--- src/rtl/alu_types.sv ---
// Shared ALU operation encoding used by the ALU and every block that issues ALU work.
package alu_types_pkg;

  typedef enum logic [3:0] {
    ALU_AND = 4'b0000,
    ALU_OR  = 4'b0001,
    ALU_ADD = 4'b0010,
    ALU_XOR = 4'b0011,
    ALU_SUB = 4'b0110,
    ALU_SLT = 4'b0111,
    ALU_NOR = 4'b1100
  } alu_control_t;

endpackage

--- src/rtl/alu.sv ---
// Combinational N-bit ALU: wrapping add/sub with signed overflow, zero and equality flags.
module alu
  import alu_types_pkg::*;
#(
  parameter int unsigned N = 32
) (
  input  logic [N-1:0]  a,
  input  logic [N-1:0]  b,
  input  alu_control_t  control,
  output logic [N-1:0]  result,
  output logic          overflow,
  output logic          zero,
  output logic          equal
);

  always_comb begin
    result   = '0;
    overflow = 1'b0;
    unique case (control)
      ALU_AND: result = a & b;
      ALU_OR:  result = a | b;
      ALU_XOR: result = a ^ b;
      ALU_NOR: result = ~(a | b);
      ALU_ADD: begin
        result   = a + b;
        overflow = (a[N-1] == b[N-1]) && (result[N-1] != a[N-1]);
      end
      ALU_SUB: begin
        result   = a - b;
        overflow = (a[N-1] != b[N-1]) && (result[N-1] != a[N-1]);
      end
      ALU_SLT: result = {{(N-1){1'b0}}, ($signed(a) < $signed(b))};
      default: result = '0;
    endcase
    zero  = (result == '0);
    equal = (a == b);
  end

endmodule

--- src/rtl/alu_arbiter.sv ---
// Round-robin arbiter sharing one ALU between N_REQ valid/ready requesters,
// one transaction in flight, result held until the granted requester accepts it.
module alu_arbiter
  import alu_types_pkg::*;
#(
  parameter int unsigned N     = 32,
  parameter int unsigned N_REQ = 2
) (
  input  logic                          clk,
  input  logic                          rst,
  input  logic [N_REQ-1:0]              req_valid,
  output logic [N_REQ-1:0]              req_ready,
  input  logic [N_REQ-1:0][N-1:0]       req_a,
  input  logic [N_REQ-1:0][N-1:0]       req_b,
  input  alu_control_t [N_REQ-1:0]      req_control,
  output logic [N_REQ-1:0]              rsp_valid,
  input  logic [N_REQ-1:0]              rsp_ready,
  output logic [N-1:0]                  rsp_result,
  output logic                          rsp_overflow,
  output logic                          rsp_zero,
  output logic                          rsp_equal,
  output logic                          busy
);

  localparam int unsigned GW = (N_REQ > 1) ? $clog2(N_REQ) : 1;

  typedef enum logic [1:0] {IDLE, EXEC, RESP} state_t;

  state_t             r_state, w_next;
  logic [GW-1:0]      r_last_grant, r_grant_id, w_winner;
  logic               w_found, w_accept;
  logic [N-1:0]       r_op_a, r_op_b;
  alu_control_t       r_op_ctl;
  logic [N_REQ-1:0]   r_rsp_valid;
  logic [N-1:0]       r_result, w_alu_result;
  logic               r_ovf, r_zero, r_eq;
  logic               w_alu_ovf, w_alu_zero, w_alu_eq;

  alu #(.N(N)) u_alu (
    .a        (r_op_a),
    .b        (r_op_b),
    .control  (r_op_ctl),
    .result   (w_alu_result),
    .overflow (w_alu_ovf),
    .zero     (w_alu_zero),
    .equal    (w_alu_eq)
  );

  // Search starts one past the last grant so every requester gets a turn.
  always_comb begin
    int unsigned   idx;
    logic [GW-1:0] cand;
    idx      = 0;
    cand     = '0;
    w_found  = 1'b0;
    w_winner = '0;
    for (int unsigned k = 1; k <= N_REQ; k++) begin
      idx  = (32'(r_last_grant) + k) % N_REQ;
      cand = GW'(idx);
      if (!w_found && req_valid[cand]) begin
        w_found  = 1'b1;
        w_winner = cand;
      end
    end
  end

  always_comb begin
    w_next    = r_state;
    req_ready = '0;
    w_accept  = 1'b0;
    unique case (r_state)
      IDLE: begin
        if (w_found && !rst) begin
          req_ready[w_winner] = 1'b1;
          w_accept            = 1'b1;
          w_next              = EXEC;
        end
      end
      EXEC:    w_next = RESP;
      RESP:    if (rsp_ready[r_grant_id]) w_next = IDLE;
      default: w_next = IDLE;
    endcase
  end

  always_ff @(posedge clk or posedge rst) begin
    if (rst) begin
      r_state      <= IDLE;
      r_last_grant <= GW'(N_REQ - 1);
      r_grant_id   <= '0;
      r_op_a       <= '0;
      r_op_b       <= '0;
      r_op_ctl     <= ALU_AND;
      r_rsp_valid  <= '0;
      r_result     <= '0;
      r_ovf        <= 1'b0;
      r_zero       <= 1'b0;
      r_eq         <= 1'b0;
    end else begin
      r_state <= w_next;
      unique case (r_state)
        IDLE: begin
          if (w_accept) begin
            r_op_a       <= req_a[w_winner];
            r_op_b       <= req_b[w_winner];
            r_op_ctl     <= req_control[w_winner];
            r_grant_id   <= w_winner;
            r_last_grant <= w_winner;
          end
        end
        EXEC: begin
          r_result    <= w_alu_result;
          r_ovf       <= w_alu_ovf;
          r_zero      <= w_alu_zero;
          r_eq        <= w_alu_eq;
          r_rsp_valid <= {{(N_REQ-1){1'b0}}, 1'b1} << r_grant_id;
        end
        RESP: begin
          if (rsp_ready[r_grant_id]) r_rsp_valid <= '0;
        end
        default: r_rsp_valid <= '0;
      endcase
    end
  end

  assign rsp_valid    = r_rsp_valid;
  assign rsp_result   = r_result;
  assign rsp_overflow = r_ovf;
  assign rsp_zero     = r_zero;
  assign rsp_equal    = r_eq;
  assign busy         = (r_state != IDLE);

endmodule
--- config.mk ---
export PLATFORM = asap7
export DESIGN_NAME = alu_arbiter
export DESIGN_NICKNAME = d
export VERILOG_FILES = /design/src/rtl/alu_types.sv /design/src/rtl/alu.sv /design/src/rtl/alu_arbiter.sv
export SDC_FILE = /design/constraint.sdc
export NUM_CORES = 1
export LEC_CHECK = 0
export ABC_CLOCK_PERIOD_IN_PS = 350
export BUFFER_PORTS_ARGS = -buffer_cell BUFx3_ASAP7_75t_R
export CAP_MARGIN = 20
export CORE_ASPECT_RATIO = 0.75
export CORE_MARGIN = 1.2
export CORE_UTILIZATION = 39
export CORNER = BC
export DETAILED_ROUTE_END_ITERATION = 6
export GPL_TIMING_DRIVEN = 0
export PLACE_DENSITY_LB_ADDON = 0.15
export SLEW_MARGIN = 25
export SYNTH_ARGS = -nofsm -noshare
export SYNTH_HDL_FRONTEND = slang
export SYNTH_SLANG_ARGS = --single-unit
--- constraint.sdc ---
# times in ps, capacitances in fF
create_clock -name clk -period 350 [get_ports clk]
set_clock_uncertainty 10 [all_clocks]
set_input_delay 70 -clock clk [delete_from_list [all_inputs] [get_ports clk]]
set_output_delay 70 -clock clk [all_outputs]
set_load 2 [all_outputs]
# Yosys cells after proc, flatten, opt, wreduce, memory -nomap -nowiden
# Cells that the tools add are included.
[totals]
ff_bits = 109
out_inout_bits = 40
wordCells = 84
[op_classes]
addsub = 4
magnitude_cmp = 6
eq_ne = 15
shifts = 1
mux = 28
bitwise = 5
reduce_logical = 14
[op_table]
columns = ["op", "count"]
rows = [
  ["one-hot mux 32 bit (7 select lines)", 1],
  ["2-to-1 mux 32 bit", 4],
  ["adder 32 bit", 1],
  ["AND 32 bit", 1],
  ["== test 32 bit", 1],
  ["logical NOT 32 bit", 1],
  ["less-than comparator 32 bit", 1],
  ["NOT 32 bit", 1],
  ["OR 32 bit", 1],
  ["subtractor 32 bit", 1],
  ["XOR 32 bit", 1],
  ["2-to-1 mux 1 bit", 13],
  ["one-hot mux 2 bit (3 select lines)", 2],
  ["== test 4 x 2 -> 1 bit, second input constant", 2],
  ["== test 4 x 3 -> 1 bit, second input constant", 2],
  ["less-than comparator 1 x 2 -> 1 bit, second input constant", 4],
  ["2-to-1 mux 2 bit", 4],
  ["2-to-1 mux 4 bit", 2],
  ["AND reduction 2 bit", 3],
  ["logical AND 1 bit", 5],
  ["== test 4 x 1 -> 1 bit, second input constant", 1],
  ["== test 4 bit, second input constant", 1],
  ["logical NOT 4 bit", 1],
  ["inequality test 2 bit, second input constant", 2],
  ["other kinds (13)", 17],
]

# Longest topological paths before layout
# Gate-level depths: netlist (run 1).
[depth]
depth_word = 13
ltp_mapped = 14

# By module
# From an unflattened synthesis (run 1), not the netlist that was laid out.
[hier_totals]
cells_unflattened = 1392
hier_area_um2 = 170.950
[modules_own_cells]
columns = ["mod", "instances", "cells_each", "area_each_um2", "seq_area_each_um2"]
rows = [
  ["alu", 1, 976, 101.083, 0.000],
  ["alu_arbiter", 1, 416, 69.867, 41.320],
]

# Least setup slack after synthesis (run 1)
# Ideal clock, no wire load.
[synth_path]
kind = "reg-to-reg"
from = "register r_op_a[1]"
to = "register r_zero (netlist: rsp_zero)"
setup_time_ps = 14.9
arrival_time_ps = 369.6
required_time_ps = 325.1
slack_ps = -44.4
path_stages_with_launch = 15
n_path_buf = 1
synth_period_minus_slack_ps = 394.4
path_cell_list = "DFFASRHQNx1 BUFx4f INVx1 FAx1 OA211x2 OR5x1 AO21x1 AND2x2 AO221x1 AOI21x1 AND4x1 AND3x1 AND5x1 AND5x1 AO32x2"
[synth_between]
elab_chain_cells = 4
word_cells_on_any_way = 9
cone_classes = "2 x add/sub; 1 x order compare; 1 x mux; 4 x bitwise; 1 x reduce/logical"
[synth_lines]
columns = ["item", "line_no", "rtl"]
rows = [
  ["start, declared", "alu_arbiter.sv:32", "logic [N-1:0] r_op_a, r_op_b;"],
  ["start signal, assigned", "alu_arbiter.sv:103", "r_op_a <= req_a[w_winner];"],
  ["branches (longest 2 deep; another with subtractor 32 bit)", "--", ""],
  ["one-hot mux 32 bit (7 select lines) (*)", "alu.sv:19", "unique case (control)"],
  ["logical NOT 32 bit (*)", "alu.sv:35", "zero = (result == '0);"],
  ["end signal, assigned", "alu_arbiter.sv:113", "r_zero <= w_alu_zero;"],
  ["end, declared", "alu_arbiter.sv:36", "logic r_ovf, r_zero, r_eq;"],
]
# Mark *: on every way between the ends.
# A chain may end at the register's enable or synchronous reset.

# Final worst setup path (run 1)
[layout_path]
from = "register r_op_b[0]"
to = "register r_zero (netlist: rsp_zero)"
[layout_between]
elab_chain_cells = 4
word_cells_on_any_way = 9
cone_classes = "2 x add/sub; 1 x order compare; 1 x mux; 4 x bitwise; 1 x reduce/logical"
[layout_lines]
columns = ["item", "line_no", "rtl"]
rows = [
  ["start, declared", "alu_arbiter.sv:32", ""],
  ["start signal, assigned", "alu_arbiter.sv:104", "r_op_b <= req_b[w_winner];"],
  ["branches (longest 2 deep; another with subtractor 32 bit)", "--", ""],
  ["one-hot mux 32 bit (7 select lines) (*)", "alu.sv:19", ""],
  ["logical NOT 32 bit (*)", "alu.sv:35", ""],
]
# Marked as above.

==> summary.md, run 1 <==
| Metric | Value |
|---|---|
| Largest net degree at the start of global routing | 43 |
| Violated checks | setup timing |
| Place WS | -59.37 ps |
| CTS tree | built |
| Detailed Route WL | 5.563 mm |
| Ys Warns | 1 |
| N_diodes | 0 |
| Worst vdd ir | 7823 µV |
| DRC violations left | 0 |
| Die width | 26.76 µm |
| Nets | 1955 |
| RSZ-0062 raised after global routing | yes |
| CP Capture Type | flip-flop |
| CP top delay family | simple AND/OR/NAND/NOR gates |
| Overall Power | 7.188 mW |
| Type of element launching the critical path | flip-flop |
| Fmax | 2.534 GHz |
| DR pass1 iterations | 5 |
| Final setup fails | 6 |
| Filler cells | 2461 |
| Worst path bufs/invs | 2 |
| Synth-to-layout area growth | 18.88% |
| Gate count of the mapped netlist | 1465 |
| Share of cells above drive strength 1 | 0.4548 |
| Flops & latches, synth | 109 |
| Async set or reset register ratio after synthesis | 1.000 |
| Worst reg-to-reg setup slack | -45 ps |
| First-pass GRT wire length | 7.949 mm |
| WL per Instance | 2.853 µm |
| Slew headroom | 0.7192 |
| Post-Syn Area | 173.5 µm² |
| Max clock buf depth | 2 |
| Die Span Y | 20.67 µm |
| CTS buffer count | 9 |
| Via-per-instance ratio | 8.099 |
| Reg area | 41.32 µm² |
| Leakage power | 125.8 nW |
| Post-synth top flop | DFFASRHQNx1 |
| CP max stage delay | 44 ps |
| CP max stage cell | DFFASRHQNx1 |
| CP Max Fanout | 3 |
| CP arrival | 417 ps |
| Final setup margin | -44.63 ps |
| Core Area | 439.6 µm² |
| Post-synthesis sequential area ratio | 0.2381 |
| H-tree levels | 3 |
| RR Startpoint | r_op_b[0] |
| Number of I/O port buffers | 181 |
| GR Overflow Total | 0 |
| Cell Rows | 67 |
| Status | finished with violations |
| CP cell instances | BUFx6f > NOR2x2 > FAx1 > OA211x2 > OR5x1 > BUFx3 > AO21x1 > NAND2x1 > XNOR2x2 > AO221x1 > AOI211x1 > AND5x1 > AND5x1 > AO32x2 |
| Placer Congestion | 0.6641 |
| Die ar. | 553.0 µm² |
| CP dominant cell by count | AND5x1 |
| Netlist cell types | 46 |
| CTS Hold Bufs | 0 |
| Final period util | 1.128 |
| FF-to-FF End | rsp_zero |
| DR vias | 15793 |
| Iter 0 DRT Violations | 446 |
| Later-pin clock latency in the skew report | 50 ps |
| Final Hold Violating Endpoints | 0 |
| Mapped Avg Cell Area | 0.1185 µm² |
| CTS Root Cell | BUFx8 |
| Setup CP Type | reg -> reg |
| GRT Util Overall | 0.1177 |
| Worst Path Required | 373 ps |
| Pwr/cell area | 34840 nW/µm² |
| Class of the worst hold path | in -> async |
| Initial Util | 0.3948 |
| Reg clk slew, reported paths | 18 ps |
| Sink Count | 109 |
| Area of the multi-input gates | 115.3 µm² |
| R2R cell count | 14 |
| Total of max-cap violations | 0 |
| Vias in the first global route | 13437 |
| Dpl hpwl | 4.525 mm |
| Routed Antenna Nets | 0 |
| Slew Limit Fails | 0 |
| Slew of the pin with the lowest slew margin | 89.85 ps |
| Final Critical Period | 394.6 ps |
| I/O pins | 182 |
worst max path at each step:
stage / startpoint / end / slack (ps) / cells past startpoint
2_1_floorplan: r_op_a[1] / rsp_zero / -27 / 14
3_3_place_gp: r_op_b[0] / rsp_zero / -58 / 14
3_5_place_dp: r_op_b[0] / rsp_zero / -59 / 14
4_1_cts: r_op_b[0] / rsp_zero / -41 / 14
5_1_grt: r_op_b[0] / rsp_zero / -50 / 14
6_report: r_op_b[0] / rsp_zero / -45 / 14
cell families (layout without fill, tap and decap cells):
kind of cell	count (synthesis)	in the layout	share of synthesized area
other cells	1	109	0.0002521
fa+ha+maj	41	41	0.03184
compound gates	497	497	0.3364
flops	109	109	0.2381
xor+xnor	58	58	0.05360
simple gates	464	464	0.2417
buf+inv	295	538	0.09805
cells in the final DEF (no fill, tap or decap), types with 19 or more instances in the layout:
cell type,count
BUFx3,226
INVx1,167
NAND2x1,150
DFFASRHQNx1,109
TIEHIx1,109
BUFx2,108
OA211x2,100
AOI21x1,89
OA21x2,86
AND2x2,83
AO21x1,74
OR2x2,55
AND3x1,53
OR3x1,47
MAJx2,39
XNOR2x2,33
AO32x1,27
XOR2x2,25
NOR2x1,23
AO22x1,20
AO221x1,19
layer usage:
metal	global-route usage	wire, µm	vias to the layer above
M1	-	-	5721
M2	0.3036	2254	8609
M3	0.1928	2230	1321
M4	0.06359	914	132
M5	0.02368	157	10
M6	0	6	0
M7	0	0	-
cell usage after synthesis, drive strengths merged, types with 7 or more instances:
cell	n	area (µm²)
OAI22	14	2.041
XOR2	25	4.010
MAJ	39	5.118
AO221	21	3.062
AND3	54	4.739
OA21	86	8.777
DFFASRHQN	109	41.32
AO21	79	6.911
INV	174	7.625
OR3	48	4.214
OA22	7	1.021
OR4	15	1.531
OA211	100	11.66
AND4	18	1.837
OR2	55	4.811
AOI221	8	1.633
AOI211	7	1.225
NOR2	24	2.100
AND2	83	7.261
AO32	28	3.281
AOI21	89	10.38
OAI21	18	2.100
AO22	21	2.756
BUF	121	9.390
NAND2	150	13.12
XNOR2	33	5.293
sequential cells by signal, indices dropped and copies added, names as in the netlist:
register / cells
r_op_a: 32
rsp_equal: 1
rsp_result: 32
r_last_grant: 1
rsp_overflow: 1
r_state: 2
rsp_zero: 1
r_op_ctl: 4
r_op_b: 32
r_grant_id: 1
rsp_valid: 2
power by group:
part | switching, mW | internal, mW
sequential | 0.150 | 0.821
combinational | 3.09 | 2.78
clock | 0.190 | 0.152
what timing repair did:
action                     4_1_cts  5_1_grt
setup buffers                   27       19
pin swaps                       25       24
resized for setup               13        8
setup endpoints to repair       13       11
final cells by class:
type	count	area share
plain buffers	119	0.04523
repair buffers	229	0.1008
clock buffers	10	0.008764
inverters	174	0.03774
well taps	134	0.01894
clock inverters	6	0.006078
multi-input cells	1060	0.5591
tie cells	109	0.02311
flip-flops and latches	109	0.2003
through the flow:
step | hold WS (ps) | cells | instance area [µm²] | setup TNS, ps | utilization
after floorplan | 28.08 | 1573 | 178.4 | -28.10 | -
after global placement | 29.81 | 1888 | 198.1 | -192.7 | 0.4506
after detailed placement | 29.85 | 1890 | 198.8 | -203.0 | 0.4521
after CTS | 19.34 | 1932 | 204.5 | -104.4 | 0.4651
after global routing | 19.76 | 1950 | 206.3 | -162.0 | 0.4693
final | 20.08 | 1950 | 206.3 | -120.8 | 0.4693
Note: power is estimated with default switching activity, not from simulation.
==> run 2: changes to the inputs <==
--- a/config.mk
+++ b/config.mk
@@ -8,9 +8,11 @@
 export ABC_CLOCK_PERIOD_IN_PS = 350
 export BUFFER_PORTS_ARGS = -buffer_cell BUFx3_ASAP7_75t_R
 export CAP_MARGIN = 20
+export CELL_PAD_IN_SITES_DETAIL_PLACEMENT = 1
+export CELL_PAD_IN_SITES_GLOBAL_PLACEMENT = 2
 export CORE_ASPECT_RATIO = 0.75
 export CORE_MARGIN = 1.2
-export CORE_UTILIZATION = 39
+export CORE_UTILIZATION = 25
 export CORNER = BC
 export DETAILED_ROUTE_END_ITERATION = 6
 export GPL_TIMING_DRIVEN = 0
==> summary.md, run 2 (synthesis gave the netlist of run 1 again) <==
| Metric | Value |
|---|---|
| CP max stage delay | 44 ps |
| Commonest non-fill, non-tap cells in the layout | BUFx3, INVx1, NAND2x1 |
| Crit path to | rsp_zero |
| Routed Antenna Nets | 0 |
| Class of the worst hold path | in -> async |
| Total negative setup slack | -182.5 ps |
| R2R cell count | 14 |
| Share of cells above drive strength 1 | 0.4567 |
| CP cell instances | BUFx6f > NOR2x2 > FAx1 > OA211x2 > OR5x1 > AND3x1 > AO221x1 > OAI22x1 > AND4x1 > AND4x1 > AND3x1 > AND5x1 > AND5x1 > AO32x2 |
| N_diodes | 0 |
| Violated checks | setup timing |
| RR Startpoint | r_op_b[0] |
| Slew headroom | 0.7358 |
| GRT Util Overall | 0.09577 |
| Critical Path Stages | 14 |
| Final setup fails | 9 |
| Iter 0 DRT Violations | 376 |
| CP Max Fanout | 3 |
| Setup CP Type | reg -> reg |
| Largest net degree at the start of global routing | 44 |
| Routed wl M3 | 2.684 mm |
| Status | finished with violations |
| Sink Count | 109 |
| I/O pins | 182 |
| CTS Root Cell | BUFx8 |
| Hold slack | 22.06 ps |
| Final setup margin | -47.88 ps |
| Die width | 32.82 µm |
| Fmax | 2.513 GHz |
| Max clock buf depth | 2 |
| DR pass1 iterations | 6 |
| Core Area | 680.1 µm² |
| Die ar. | 827.7 µm² |
| Final Hold Violating Endpoints | 0 |
| Dpl hpwl | 5.505 mm |
| GR Overflow Total | 0 |
| Cell Rows | 83 |
| Worst vdd ir | 5681 µV |
| Pwr/cell area | 35070 nW/µm² |
| Worst path bufs/invs | 1 |
| Commonest non-fill, non-tap cell in the layout | BUFx3 |
| Later-pin clock latency in the skew report | 50 ps |
| Routed wl M4 | 747 µm |
| H-tree levels | 3 |
| Number of I/O port buffers | 181 |
| Worst Path Required | 373 ps |
| Dpl cell area | 200.9 µm² |
| CP max stage cell | DFFASRHQNx1 |
| Reg clk slew, reported paths | 20 ps |
| Synth-to-layout area growth | 20.09% |
| Worst reg-to-reg setup slack | -48 ps |
| Placer Congestion | 0.5990 |
| FF-to-FF End | rsp_zero |
| DRC violations left | 0 |
| CP arrival | 421 ps |
| Slew Limit Fails | 0 |
| Final instance area | 208.4 µm² |
| RSZ-0062 raised after global routing | yes |
| Die Span Y | 25.22 µm |
| CTS Hold Bufs | 0 |
| Via-per-instance ratio | 7.844 |
| Vias in the first global route | 14018 |
| Filler cells | 4013 |
| CTS tree | built |
| CTS buffer count | 9 |
| DR vias | 15868 |
| Wl on M2 | 3.210 mm |
| Final Critical Period | 397.9 ps |
| Final period util | 1.137 |
| Slew of the pin with the lowest slew margin | 84.55 ps |
| CP Capture Type | flip-flop |
| CP top delay family | simple AND/OR/NAND/NOR gates |
| Detailed Route WL | 6.766 mm |
| Total of max-cap violations | 0 |
| Nets | 1955 |
| First-pass GRT wire length | 9.420 mm |
| WL per Instance | 3.345 µm |
| Type of element launching the critical path | flip-flop |
| Leakage power | 125.8 nW |
| Initial Util | 0.2552 |
| Setup crit start | r_op_b[0] |
==> run 2: changes by cell type in the layout (fill, tap and decap cells not counted), sizes merged <==
| cell | delta |
|---|---|
| BUF | -1 |
==> run 2: area by class of cell <==
cell class / count / area (µm²) / share of cell area
multi-input cells: 1060 / 115.4 / 0.5540
flip-flops and latches: 109 / 41.32 / 0.1983
repair buffers: 230 / 20.88 / 0.1002
plain buffers: 118 / 9.258 / 0.04443
inverters: 174 / 7.786 / 0.03736
well taps: 208 / 6.065 / 0.02911
tie cells: 109 / 4.768 / 0.02288
clock buffers: 9 / 1.575 / 0.007556
clock inverters: 6 / 1.298 / 0.006227
==> run 2: through the flow <==
stage,worst slack (ps),std cells,util,power [mW]
2_1_floorplan,-26.66,1573,-,5.640
3_5_place_dp,-68.60,1964,0.2954,6.682
6_report,-47.88,2023,0.3064,7.308
4_1_cts,-49.76,2012,0.3046,7.221
5_1_grt,-60.21,2023,0.3064,7.564
3_3_place_gp,-68.73,1962,0.2945,6.666
==> run 2: what timing repair did <==
item,in CTS,in global routing
setup buffers,35,12
endpoints found under the hold margin,0,0
endpoints found under the setup margin,18,15
resized for setup,22,7
pin swaps,29,27
==> run 2: layer usage <==
metal | vias to the layer above | share of wire | GRT usage
M1 | 5720 | - | -
M4 | 109 | 0.11 | 0.04798
M7 | - | 0 | 0
M6 | 0 | 0 | 0
M5 | 0 | 0.018 | 0.01501
M3 | 902 | 0.40 | 0.1563
M2 | 9137 | 0.47 | 0.2539
==> run 2: power breakdown <==
group,leakage [nW],switching (mW),internal (mW)
sequential,13.1,0.148,0.821
combinational,111,3.22,2.79
clock,1.96,0.194,0.133
total,126,3.57,3.74
==> run 2: worst min path at each step <==
| stage | from | to | slack (ps) | cells past startpoint |
|---|---|---|---|---|
| 2_1_floorplan | rsp_result[14] | rsp_result[14] | 28 | 1 |
| 3_3_place_gp | rsp_result[0] | rsp_result[0] | 31 | 1 |
| 3_5_place_dp | rsp_result[0] | rsp_result[0] | 31 | 1 |
| 4_1_cts | rst | r_op_a[10] | 19 | 2 |
| 5_1_grt | rst | r_op_a[10] | 20 | 2 |
| 6_report | rst | r_op_b[9] | 22 | 2 |
==> run 3: changes to the inputs <==
--- a/config.mk
+++ b/config.mk
@@ -6,7 +6,6 @@
 export NUM_CORES = 1
 export LEC_CHECK = 0
 export ABC_CLOCK_PERIOD_IN_PS = 350
-export BUFFER_PORTS_ARGS = -buffer_cell BUFx3_ASAP7_75t_R
 export CAP_MARGIN = 20
 export CELL_PAD_IN_SITES_DETAIL_PLACEMENT = 1
 export CELL_PAD_IN_SITES_GLOBAL_PLACEMENT = 2
@@ -15,6 +14,7 @@
 export CORE_UTILIZATION = 25
 export CORNER = BC
 export DETAILED_ROUTE_END_ITERATION = 6
+export DONT_BUFFER_PORTS = 1
 export GPL_TIMING_DRIVEN = 0
 export PLACE_DENSITY_LB_ADDON = 0.15
 export SLEW_MARGIN = 25
==> summary.md, run 3 (synthesis gave the netlist of run 1 again) <==
| Metric | Value |
|---|---|
| CP Max Fanout | 4 |
| Dpl cell area | 185.1 µm² |
| GRT Util Overall | 0.09486 |
| Violated checks | setup timing |
| Final instance area | 192.2 µm² |
| Area of the multi-input gates | 115.4 µm² |
| R2R cell count | 14 |
| Routed wl M3 | 2.604 mm |
| Final Critical Period | 398.5 ps |
| Setup CP Type | reg -> reg |
| Hold slack | 8.809 ps |
| WL per Instance | 3.649 µm |
| Critical Path Stages | 14 |
| Worst Path Required | 375 ps |
| Layout Cells excl Fill | 1837 |
| RR Startpoint | r_op_b[1] |
| Total of max-cap violations | 0 |
| Slew headroom | 0.7244 |
| Reg clk slew, reported paths | 17 ps |
| Number of I/O port buffers | 0 |
| Routed Antenna Nets | 0 |
| Final period util | 1.139 |
| H-tree levels | 3 |
| CP arrival | 423 ps |
| Initial Util | 0.2552 |
| Max clock buf depth | 2 |
| Dpl hpwl | 5.461 mm |
| CTS Root Cell | BUFx8 |
| Type of element launching the critical path | flip-flop |
| Cell Rows | 83 |
| Slew of the pin with the lowest slew margin | 88.20 ps |
| Commonest non-fill, non-tap cells in the layout | INVx1, NAND2x1, DFFASRHQNx1, TIEHIx1, BUFx2 |
| CP max stage delay | 43 ps |
| Routed wl M4 | 773 µm |
| Core Area | 680.1 µm² |
| CP top delay family | compound AO/OA/AOI/OAI gates |
| Synth-to-layout area growth | 10.77% |
| Slew Limit Fails | 0 |
| Die Span Y | 25.22 µm |
| GR Overflow Total | 0 |
| Vias in the first global route | 13322 |
| Reg area | 41.32 µm² |
| DP Cell Count | 1783 |
| Class of the worst hold path | in -> async |
| Largest net degree at the start of global routing | 43 |
| Die width | 32.82 µm |
| DR pass1 iterations | 4 |
| RSZ-0062 raised after global routing | yes |
| FF-to-FF End | rsp_zero |
| DRC violations left | 0 |
| Worst path bufs/invs | 3 |
| Commonest non-fill, non-tap cell in the layout | INVx1 |
| Status | finished with violations |
| Placer Congestion | 0.6044 |
| Final setup fails | 11 |
| Worst reg-to-reg setup slack | -49 ps |
| CP cell instances | BUFx6f > INVx3 > FAx1 > OA211x2 > OR5x1 > BUFx3 > AO21x1 > AO21x1 > AO21x2 > AOI21x1 > OA211x2 > OA222x2 > AND5x1 > AO32x2 |
| DR vias | 15367 |
| Later-pin clock latency in the skew report | 50 ps |
| CP Capture Type | flip-flop |
| CP max stage cell | DFFASRHQNx1 |
| Iter 0 DRT Violations | 358 |
| Wl on M2 | 3.177 mm |
| Final Hold Violating Endpoints | 0 |
| First-pass GRT wire length | 9.270 mm |
| Sink Count | 109 |
| Final setup margin | -48.51 ps |
| Via-per-instance ratio | 8.365 |
| Nets | 1769 |
| DR top layer | M5 |
| I/O pins | 182 |
| CTS buffer count | 9 |
| Filler cells | 3810 |
| CTS tree | built |
| Die ar. | 827.7 µm² |
| Share of cells above drive strength 1 | 0.3959 |
| Setup crit start | r_op_b[1] |
| N_diodes | 0 |
| Fmax | 2.509 GHz |
| Detailed Route WL | 6.703 mm |
| CTS Hold Bufs | 0 |
| Crit path to | rsp_zero |
-- run 3: cell types whose count changed in the layout (fill, tap and decap cells not counted), moves of 2 or more --
cell	previous run	this run
BUFx3	224	37
INVx5	4	1
BUFx12	0	2
BUFx4f	3	1
BUFx6f	12	14
INVx1	168	166
INVx2	3	5
-- run 3: how the worst min path moves through the flow --
stage / start / to / slack (ps) / depth (start not counted)
5_1_grt: rst / r_op_b[11] / 5 / 1
3_3_place_gp: r_last_grant / r_last_grant / 31 / 1
4_1_cts: rst / r_op_b[11] / 4 / 1
3_5_place_dp: rsp_result[0] / rsp_result[0] / 31 / 1
6_report: rst / r_op_b[11] / 9 / 1
2_1_floorplan: rsp_result[14] / rsp_result[14] / 28 / 1
-- run 3: repair_timing --
action / in CTS / in global routing
pin swaps: 24 / 23
gates resized for setup: 21 / 8
endpoints found under the setup margin: 18 / 18
cloned: 0 / 0
setup buffers: 25 / 15
-- run 3: area by class of cell --
class                      count  share of cell area
tie                          109             0.02480
clock buffer                  11             0.01062
sequential                   109              0.2150
clock inverter                 4            0.004627
timing repair buffer          42             0.02351
inverter                     174             0.04050
tap                          208             0.03155
buffer                       120             0.04885
multi-input combinational   1060              0.6006
-- run 3: metal layers --
layer	vias up	GRT usage
M5	0	0.01688
M3	1009	0.1525
M2	8886	0.2546
M4	124	0.04507
M7	-	0
M6	0	0
M1	5348	-
-- run 3: metrics by stage --
stage	setup WS [ps]	TNS, ps	utilization
finish	-48.51	-260.6	0.2826
global route	-59.12	-382.1	0.2826
CTS	-49.41	-269.1	0.2806
detailed placement	-69.03	-308.0	0.2721
global placement	-68.45	-300.3	0.2712
floorplan	-26.66	-28.10	-
Power of run 3 is left out: the tool's default activity adds up to more than one toggle a clock period on the data nets, which glitch-free logic cannot reach.
